## src/rtl/regm_ctrl_pkg.sv

```systemverilog
// Shared sizes and arbiter state encoding for the register-file write-port controller.
package regm_ctrl_pkg;
    localparam int NB_REGS    = 32;
    localparam int REG_ADDR_W = 5;
    localparam int DATA_W     = 32;
    localparam int REQ_EXEC   = 0;
    localparam int REQ_LSU    = 1;

    typedef enum logic {
        PRIO_LSU  = 1'b0,
        PRIO_EXEC = 1'b1
    } arb_state_t;
endpackage

```

## src/rtl/regm_scoreboard.sv

```systemverilog
// Pending-write mask for the register file with reserve/clear/flush and
// combinational read-after-write hazard lookup for the two decode sources.
module regm_scoreboard
    import regm_ctrl_pkg::*;
(
    input  logic                  clk_i,
    input  logic                  rst_i,
    input  logic                  reserve_i,
    input  logic [REG_ADDR_W-1:0] reserve_addr_i,
    input  logic                  flush_i,
    input  logic                  clr_i,
    input  logic [REG_ADDR_W-1:0] clr_addr_i,
    input  logic [REG_ADDR_W-1:0] raddr1_i,
    input  logic [REG_ADDR_W-1:0] raddr2_i,
    output logic                  hazard_o
);

    logic [NB_REGS-1:0] r_pending;
    logic [NB_REGS-1:0] w_pending_next;

    // x0 is never written, so it can never be pending.
    assign w_pending_next[0] = 1'b0;

    generate
        for (genvar gi = 1; gi < NB_REGS; gi++) begin : g_bit
            logic w_set;
            logic w_clr;
            assign w_set = reserve_i && (reserve_addr_i == REG_ADDR_W'(gi));
            assign w_clr = flush_i || (clr_i && (clr_addr_i == REG_ADDR_W'(gi)));
            // A reservation overrides both a commit and a flush in the same cycle.
            assign w_pending_next[gi] = w_set || (r_pending[gi] && !w_clr);
        end
    endgenerate

    always_ff @(posedge clk_i or posedge rst_i) begin
        if (rst_i) begin
            r_pending <= '0;
        end else begin
            r_pending <= w_pending_next;
        end
    end

    assign hazard_o = r_pending[raddr1_i] | r_pending[raddr2_i];

endmodule

```

## src/rtl/regm_ctrl.sv

```systemverilog
// Shares the register-file write port between EXEC and LSU writebacks with a
// round-robin conflict arbiter, and tracks outstanding writes for hazard checks.
module regm_ctrl
    import regm_ctrl_pkg::*;
#(
    parameter int NB_REQ = 2
) (
    input  logic                  clk_i,
    input  logic                  rst_i,
    input  logic                  exec_valid_i,
    output logic                  exec_ready_o,
    input  logic [REG_ADDR_W-1:0] exec_addr_i,
    input  logic [DATA_W-1:0]     exec_data_i,
    input  logic                  lsu_valid_i,
    output logic                  lsu_ready_o,
    input  logic [REG_ADDR_W-1:0] lsu_addr_i,
    input  logic [DATA_W-1:0]     lsu_data_i,
    input  logic                  reserve_i,
    input  logic [REG_ADDR_W-1:0] reserve_addr_i,
    input  logic                  flush_i,
    input  logic [REG_ADDR_W-1:0] raddr1_i,
    input  logic [REG_ADDR_W-1:0] raddr2_i,
    output logic                  hazard_o,
    output logic                  write_o,
    output logic [REG_ADDR_W-1:0] waddr_o,
    output logic [DATA_W-1:0]     wdata_o
);

    arb_state_t            r_state;
    arb_state_t            w_state_next;
    logic [NB_REQ-1:0]     w_valid;
    logic [NB_REQ-1:0]     w_grant;
    logic [REG_ADDR_W-1:0] w_addr [NB_REQ];
    logic [DATA_W-1:0]     w_data [NB_REQ];
    logic                  w_any_grant;
    logic [REG_ADDR_W-1:0] w_sel_addr;
    logic [DATA_W-1:0]     w_sel_data;
    logic                  r_write;
    logic [REG_ADDR_W-1:0] r_waddr;
    logic [DATA_W-1:0]     r_wdata;

    assign w_valid[REQ_EXEC] = exec_valid_i;
    assign w_valid[REQ_LSU]  = lsu_valid_i;
    assign w_addr[REQ_EXEC]  = exec_addr_i;
    assign w_addr[REQ_LSU]   = lsu_addr_i;
    assign w_data[REQ_EXEC]  = exec_data_i;
    assign w_data[REQ_LSU]   = lsu_data_i;

    // Arbiter: a lone request always wins; on conflict the state picks the winner.
    always_comb begin
        w_grant      = '0;
        w_state_next = r_state;
        if (w_valid[REQ_EXEC] && w_valid[REQ_LSU]) begin
            if (r_state == PRIO_LSU) begin
                w_grant[REQ_LSU] = 1'b1;
            end else begin
                w_grant[REQ_EXEC] = 1'b1;
            end
        end else begin
            w_grant = w_valid;
        end
        if (w_grant[REQ_LSU]) begin
            w_state_next = PRIO_EXEC;
        end else if (w_grant[REQ_EXEC]) begin
            w_state_next = PRIO_LSU;
        end
    end

    assign exec_ready_o = w_grant[REQ_EXEC];
    assign lsu_ready_o  = w_grant[REQ_LSU];
    assign w_any_grant  = |w_grant;
    assign w_sel_addr   = w_grant[REQ_LSU] ? w_addr[REQ_LSU] : w_addr[REQ_EXEC];
    assign w_sel_data   = w_grant[REQ_LSU] ? w_data[REQ_LSU] : w_data[REQ_EXEC];

    always_ff @(posedge clk_i or posedge rst_i) begin
        if (rst_i) begin
            r_state <= PRIO_LSU;
            r_write <= 1'b0;
            r_waddr <= '0;
            r_wdata <= '0;
        end else begin
            r_state <= w_state_next;
            // Writes to x0 complete the handshake but never reach the register file.
            r_write <= w_any_grant && (w_sel_addr != '0);
            if (w_any_grant) begin
                r_waddr <= w_sel_addr;
                r_wdata <= w_sel_data;
            end
        end
    end

    assign write_o = r_write;
    assign waddr_o = r_waddr;
    assign wdata_o = r_wdata;

    regm_scoreboard u_scoreboard (
        .clk_i          (clk_i),
        .rst_i          (rst_i),
        .reserve_i      (reserve_i),
        .reserve_addr_i (reserve_addr_i),
        .flush_i        (flush_i),
        .clr_i          (r_write),
        .clr_addr_i     (r_waddr),
        .raddr1_i       (raddr1_i),
        .raddr2_i       (raddr2_i),
        .hazard_o       (hazard_o)
    );

endmodule

```

## config.mk

```make
export PLATFORM = ihp-sg13g2
export DESIGN_NAME = regm_ctrl
export DESIGN_NICKNAME = d
export VERILOG_FILES = /design/src/rtl/regm_ctrl_pkg.sv /design/src/rtl/regm_scoreboard.sv /design/src/rtl/regm_ctrl.sv
export SDC_FILE = /design/constraint.sdc
export NUM_CORES = 1
export LEC_CHECK = 0
export BUFFER_PORTS_ARGS = -buffer_cell sg13g2_buf_2
export CORE_ASPECT_RATIO = 1.2
export CORE_MARGIN = 17
export CORE_UTILIZATION = 40
export DETAILED_ROUTE_END_ITERATION = 10
export HOLD_SLACK_MARGIN = 0.08
export PLACE_DENSITY = 0.63
export SYNTH_ARGS = -nofsm -noshare
export SYNTH_HDL_FRONTEND = slang
export SYNTH_SLANG_ARGS = --single-unit
export TNS_END_PERCENT = 30
```

## constraint.sdc

```tcl
create_clock -name clk_i -period 2.5 [get_ports clk_i]
set_input_delay 0.25 -clock clk_i [delete_from_list [all_inputs] [get_ports clk_i]]
set_output_delay 0.25 -clock clk_i [all_outputs]
set_load 0.005 [all_outputs]
```

==> results of run 1 <==
==> layer usage <==
layer / up-vias / wire length, um / global-route usage, %
Metal2: 1852 / 9090 / 19.4
Metal4: 5 / 610 / 0.0733
Metal5: - / 62 / 0
Metal3: 99 / 8430 / 13.7
Metal1: 2019 / - / -
==> synthesized netlist by cell type, types with 3 or more instances <==
| cell | number |
|---|---|
| o21ai_1 | 72 |
| dfrbpq_1 | 70 |
| nand2_1 | 41 |
| nand3_1 | 38 |
| nor2b_1 | 38 |
| mux2_1 | 35 |
| a22oi_1 | 32 |
| buf_1 | 18 |
| mux4_1 | 16 |
| inv_1 | 12 |
| nand2b_1 | 10 |
| buf_2 | 8 |
| buf_8 | 8 |
| nor2_1 | 8 |
| or2_1 | 7 |
| a221oi_1 | 6 |
| buf_16 | 4 |
| nor3_1 | 4 |
| buf_4 | 3 |
| nand2_2 | 3 |
| nand2b_2 | 3 |
==> critical path, cell delays in order <==
cell	delay [ns]
buf_2	0.08
buf_1	0.24
mux2_1	0.22
mux2_1	0.11
mux4_1	0.19
nand2b_2	0.03
nand3_1	0.08
buf_2	0.09
==> flip-flops by register name (all words and copies together), names as in the netlist <==
name / flops
waddr_o: 5
u_scoreboard.r_pending: 31
write_o: 1
wdata_o: 32
r_state: 1
==> where the power goes <==
| part | switching, W | total [W] | internal [W] |
|---|---|---|---|
| Combinational | 0.000211 | 0.000429 | 0.000218 |
| Sequential | 0.0000437 | 0.00166 | 0.00162 |
| Clock | 0.000385 | 0.00135 | 0.000968 |
| Total | 0.000639 | 0.00344 | 0.00280 |
==> area by class of cell <==
cell class,instances,area (um2),area share [%]
clock buffers,17,749,7.77
clock inverters,10,54.4,0.564
inverters,13,76.2,0.790
multi-input cells,324,3770,39.1
flip-flops and latches,70,3430,35.6
repair buffers,182,1570,16.2
==> logic make-up (layout without fill, tap and decap cells) <==
logic type      after synthesis  count (layout)  synth area share, %
simple gates                161             161                 18.0
mux                          51              51                 15.8
compound gates              112             112                 14.0
flops                        70              70                 43.5
buf+inv                      54             222                 8.78
==> worst paths after layout <==
path / startpoint / endpoint / slack [ns] / cells past startpoint
max: raddr1_i[1] / hazard_o / 0.96 / 8
min: exec_data_i[6] / wdata_o[6] / 0.13 / 3
max reg2reg: r_state / wdata_o[27] / 1.16 / 7
min reg2reg: waddr_o[2] / waddr_o[2] / 0.36 / 2
max in group asynchronous: rst_i / u_scoreboard.r_pending[12] / 1.68 / 4
min in group asynchronous: rst_i / wdata_o[10] / 0.27 / 2
==> per-stage QoR <==
| stage | util (%) | instances | setup slack, ns | instance area [um2] |
|---|---|---|---|---|
| detailed placement | 45.8 | 589 | 0.940 | 8840 |
| CTS | 50.0 | 616 | 0.966 | 9640 |
| global placement | 45.8 | 589 | 0.989 | 8840 |
| finish | 50.0 | 616 | 0.957 | 9640 |
| floorplan | - | 448 | 0.821 | 7890 |
| global route | 50.0 | 616 | 0.915 | 9640 |
==> metrics.txt, run 1 <==
Rel. slew slack 88.0%; Yosys cell types 29; Area Growth Syn to Fin 22.2%; clock sinks 70; IO buf count 135; CP Data Arrival Time 1.29 ns; post-synthesis cell area 7890 um2; Syn Nets 543; crit start category input port; critical path required time 2.25 ns; number of max-cap violations 0; PostCTS Resize Cnt 0; commonest non-fill, non-tap cell in the layout buf_2; Most used DFF post-synth dfrbpq_1; hold_buf cts 0; Max Transition Viols Final 0; total power 0.00344 W; WHS 0.127 ns; post-CTS setup buffers 0; Core Box Area 19,300 um2; Final Hold Fails 0; class of the worst hold path input port to flop; Crit. End Element output port; CTS tree done; setup TNS 0 ns; top cell type's share of synthesized area 43.5%; die extent in y 188 um; Via density 6.45; worst-margin pin slew 0.300 ns; antenna-violating nets left 0; clock latency at the later pin of the worst-skew pair 0.29 ns; H-tree depth 4; fmax 648 MHz; row count 40; Starting DRT DRC Count 301; status finished, violations left; Pwr per Cell Area 357 nW/um2; failing checks max-fanout violations; starting density of the core 40.9%; n_diodes 0; largest area contributor in the netlist dfrbpq_1; most frequent cells in the layout 135 x buf_2, 72 x o21ai_1, 70 x dfrbpq_1, 47 x buf_1, 41 x nand2_1; Total GRT Usage 8.16%; largest net degree at the start of global routing 17; CP Class input port to output port; average wire per cell in the routed design 29.5 um; I/O pin cnt 136; Leak Pwr 666 nW; clk slew on worst S/H paths 0.03 ns; detailed-route via count 3,975; routability cong. 0.589; share of layout cells above drive strength 1 26.0%; die span in x 162 um; final net count 703; max-fanout violation count 1; # setup viols final 0; sequential share of the synthesized area 43.5%; CTS buffer count 17; first-pass GRT wire length 27.9 mm; post-route clock skew 0.0114 ns; Mean Syn Cell Area 17.6 um2; Final period util 61.7%; hpwl dp 14.8 mm; Root Buffer buf_8; tapcell count 0; CP max FO 6; synth top area cells dfrbpq_1 43%, o21ai_1 8.3%, mux2_1 8.0%, mux4_1 7.7%, a22oi_1 4.4%; DRC errors left 0; Final Critical Period 1.54 ns; RSZ-0062 raised after global routing false; gr ovfl total 0; FF+latch count, synth 70; synth warn 1; DR pass1 iterations 4; Worst VDD drop 4090 uV; Gate Count Post-Synth 448; vias in the first global route 4,099; initial antenna violation count 0; final wirelength 18.2 mm; Die ar. 30,500 um2; clk buf depth 2; fillers 1,138
(Power assumes the default switching activity.)
==> inputs of run 2 (changes only) <==
Settings changed: ABC_AREA set to 1, PLACE_DENSITY 0.63 to 0.66.
Clock period 2.5 ns to 1.2 ns, I/O delays scaled along.
==> run 2 against run 1 <==
Net effect:
- the run still ends with max-fanout violations unresolved
- synthesized area decreased by 5.1%
- combinational power increased by 120%
- global-route usage increased by 1.9 points
- non-clock buffer count increased by 87
- cell area increased by 12%
- critical path type is now flop to output port
==> metrics.txt, run 2 <==
status finished, violations left; failing checks max-fanout violations; GR Util Metal3 14.9%; Pwr per Cell Area 666 nW/um2; I/O pin cnt 136; Most used DFF post-synth dfrbpq_1; hpwl dp 15.3 mm; Final Hold Fails 0; detailed-route via count 4,824; most frequent cells in the layout 144 x buf_2, 116 x nand2_1, 107 x nand3_1, 76 x o21ai_1, 69 x dlygate4sd3_1; FF+latch count, synth 70; Metal4 usage 0.567%; die extent in y 184 um; WHS 0.0942 ns; H-tree depth 4; synth top area cells dfrbpq_1 46%, nand3_1 13%, nand2_1 12%, o21ai_1 9.2%, a21oi_1 5.6%; share of layout cells above drive strength 1 25.4%; Metal2 Usage GRT 26.5%; clock latency at the later pin of the worst-skew pair 0.30 ns; finished layout cell area 10,800 um2; clock sinks 70; wire length on Metal3 9.28 mm; placed cell count 698; CP Data Arrival Time 1.08 ns; Final Critical Period 1.20 ns; critical-path cell list buf_1 > nand2_1 > nand3_1 > nand3_1 > nand2_1 > nand2_1 > nand3_1 > nand2_1 > nand2_2 > buf_2; count leader, synth nand2_1; starting density of the core 40.9%; fillers 965; crit-path max cell delay 0.18 ns; Die ar. 29,200 um2; top cells by count, synth 121 x nand2_1, 107 x nand3_1, 76 x o21ai_1, 70 x dfrbpq_1, 46 x a21oi_1; vias in the first global route 4,815; Final period util 99.6%; most frequent CP cell nand2_1; global routing's busiest layer Metal2; Post-DP Area 8740 um2; crit start category flop; Worst VDD drop 7390 uV; clk buf depth 2; Mean Syn Cell Area 13.9 um2; post-synthesis cell area 7490 um2; row count 39; n_diodes 0; clk slew on worst S/H paths 0.03 ns; Syn Nets 633; CTS buffer count 17; synth warn 1; Layout Cells excl Fill 800; gr ovfl total 0; CP max FO 2; CTS tree done; fmax 836 MHz; Root Buffer buf_8; WL Metal2 10.7 mm; number of flip-flops in the largest register 32; Core Box Area 18,300 um2; Max Transition Viols Final 0; commonest non-fill, non-tap cell in the layout buf_2; cell family with the largest share of critical-path delay simple AND/OR/NAND/NOR gates; die span in x 159 um; class of the worst hold path input port to flop; final wirelength 21.5 mm; Crit. End Element output port; largest net degree at the start of global routing 17; final net count 887; post-route clock skew 0.00760 ns; DR WL Metal4 1.58 mm; # setup viols final 0; Area Growth Syn to Fin 43.9%; tapcell count 0; Total GRT Usage 10.1%; routability cong. 0.598; average wire per cell in the routed design 26.9 um; Rel. slew slack 87.3%; top cell type's share of synthesized area 45.8%; RSZ-0062 raised after global routing true; largest area contributor in the netlist dfrbpq_1; antenna-violating nets left 0; CP Class flop to output port; sequential share of the synthesized area 45.8%; max-fanout violation count 1; DRC errors left 0; Leak Pwr 560 nW; Via density 6.03; Gate Count Post-Synth 538; Yosys cell types 20; initial antenna violation count 0; total power 0.00718 W; number of max-cap violations 0; Starting DRT DRC Count 444; DR pass1 iterations 4; critical path required time 1.08 ns; worst-margin pin slew 0.319 ns; IO buf count 135; first-pass GRT wire length 33.3 mm; CP bufs+invs 2; slowest cell on the critical path dfrbpq_2
==> run 2: cell types whose count changed in the layout (fill, tap and decap cells not counted), moves of 9 or more <==
cell,previous run,this run
nor2b_1,38,7
mux4_1,16,0
dfrbpq_1,70,50
a22oi_1,32,0
nand2_1,41,116
mux2_1,35,0
a21oi_1,2,45
nor2_1,8,40
dfrbpq_2,0,20
dlygate4sd3_1,0,69
buf_2,135,144
nand3_1,38,107
==> run 2: final cells by class <==
| type | count | area (um2) | area share (%) |
|---|---|---|---|
| clock buffers | 17 | 749 | 6.95 |
| clock inverters | 10 | 54.4 | 0.505 |
| multi-input cells | 408 | 3450 | 32.0 |
| inverters | 26 | 167 | 1.55 |
| flip-flops and latches | 70 | 3470 | 32.2 |
| repair buffers | 269 | 2890 | 26.9 |
==> run 2: path summary, 6_finish.rpt <==
check	from	to	slack (ns)	depth (start not counted)
hold reg to reg	wdata_o[31]	wdata_o[31]	0.29	2
min in group asynchronous	rst_i	u_scoreboard.r_pending[2]	0.46	3
setup / recovery	u_scoreboard.r_pending[31]	hazard_o	0.004	10
setup reg to reg	r_state	wdata_o[8]	0.15	5
max in group asynchronous	rst_i	u_scoreboard.r_pending[24]	0.38	5
hold / removal	exec_addr_i[3]	waddr_o[3]	0.09	3
==> run 2: kinds of logic after synthesis <==
family	share of synthesized area [%]
buf+inv	8.48
flops	45.8
compound gates	15.0
simple gates	30.7
==> run 2: power breakdown <==
| group | total, W | switching, W | internal [W] |
|---|---|---|---|
| clock network | 0.00283 | 0.000809 | 0.00202 |
| logic | 0.000923 | 0.000475 | 0.000449 |
| registers | 0.00343 | 0.0000807 | 0.00335 |
==> run 2: per-stage QoR <==
step | TNS (ns) | worst slack (ns) | utilization, %
finish | 0 | 0.00446 | 58.8
global route | -0.110 | -0.0676 | 58.8
CTS | 0 | 0.00855 | 58.3
detailed placement | 0 | 0.115 | 47.7
global placement | 0 | 0.156 | 47.6
floorplan | 0 | 0.265 | -
==> run 2: repair_timing <==
item,in CTS,in global routing
pin swaps,0,17
endpoints found under the setup margin,2,2
hold buffers,69,0
setup buffers,0,6
gates resized for setup,9,19
hold endpoints to repair,38,0
==> run 2: worst register-to-register path: cells and delay by family, from the launching register on <==
kind,cells,stage delay (ns)
AO/OA/AOI/OAI,2,0.28
buffers and inverters,2,0.34
flip-flops,1,0.20
AND/OR/NAND/NOR,1,0.10
==> run 2: per-layer routing <==
metal   up-vias  part of all wire [%]
Metal5        -                     0
Metal4        0                   7.3
Metal3      255                    43
Metal2     2177                    50
Metal1     2392                     -
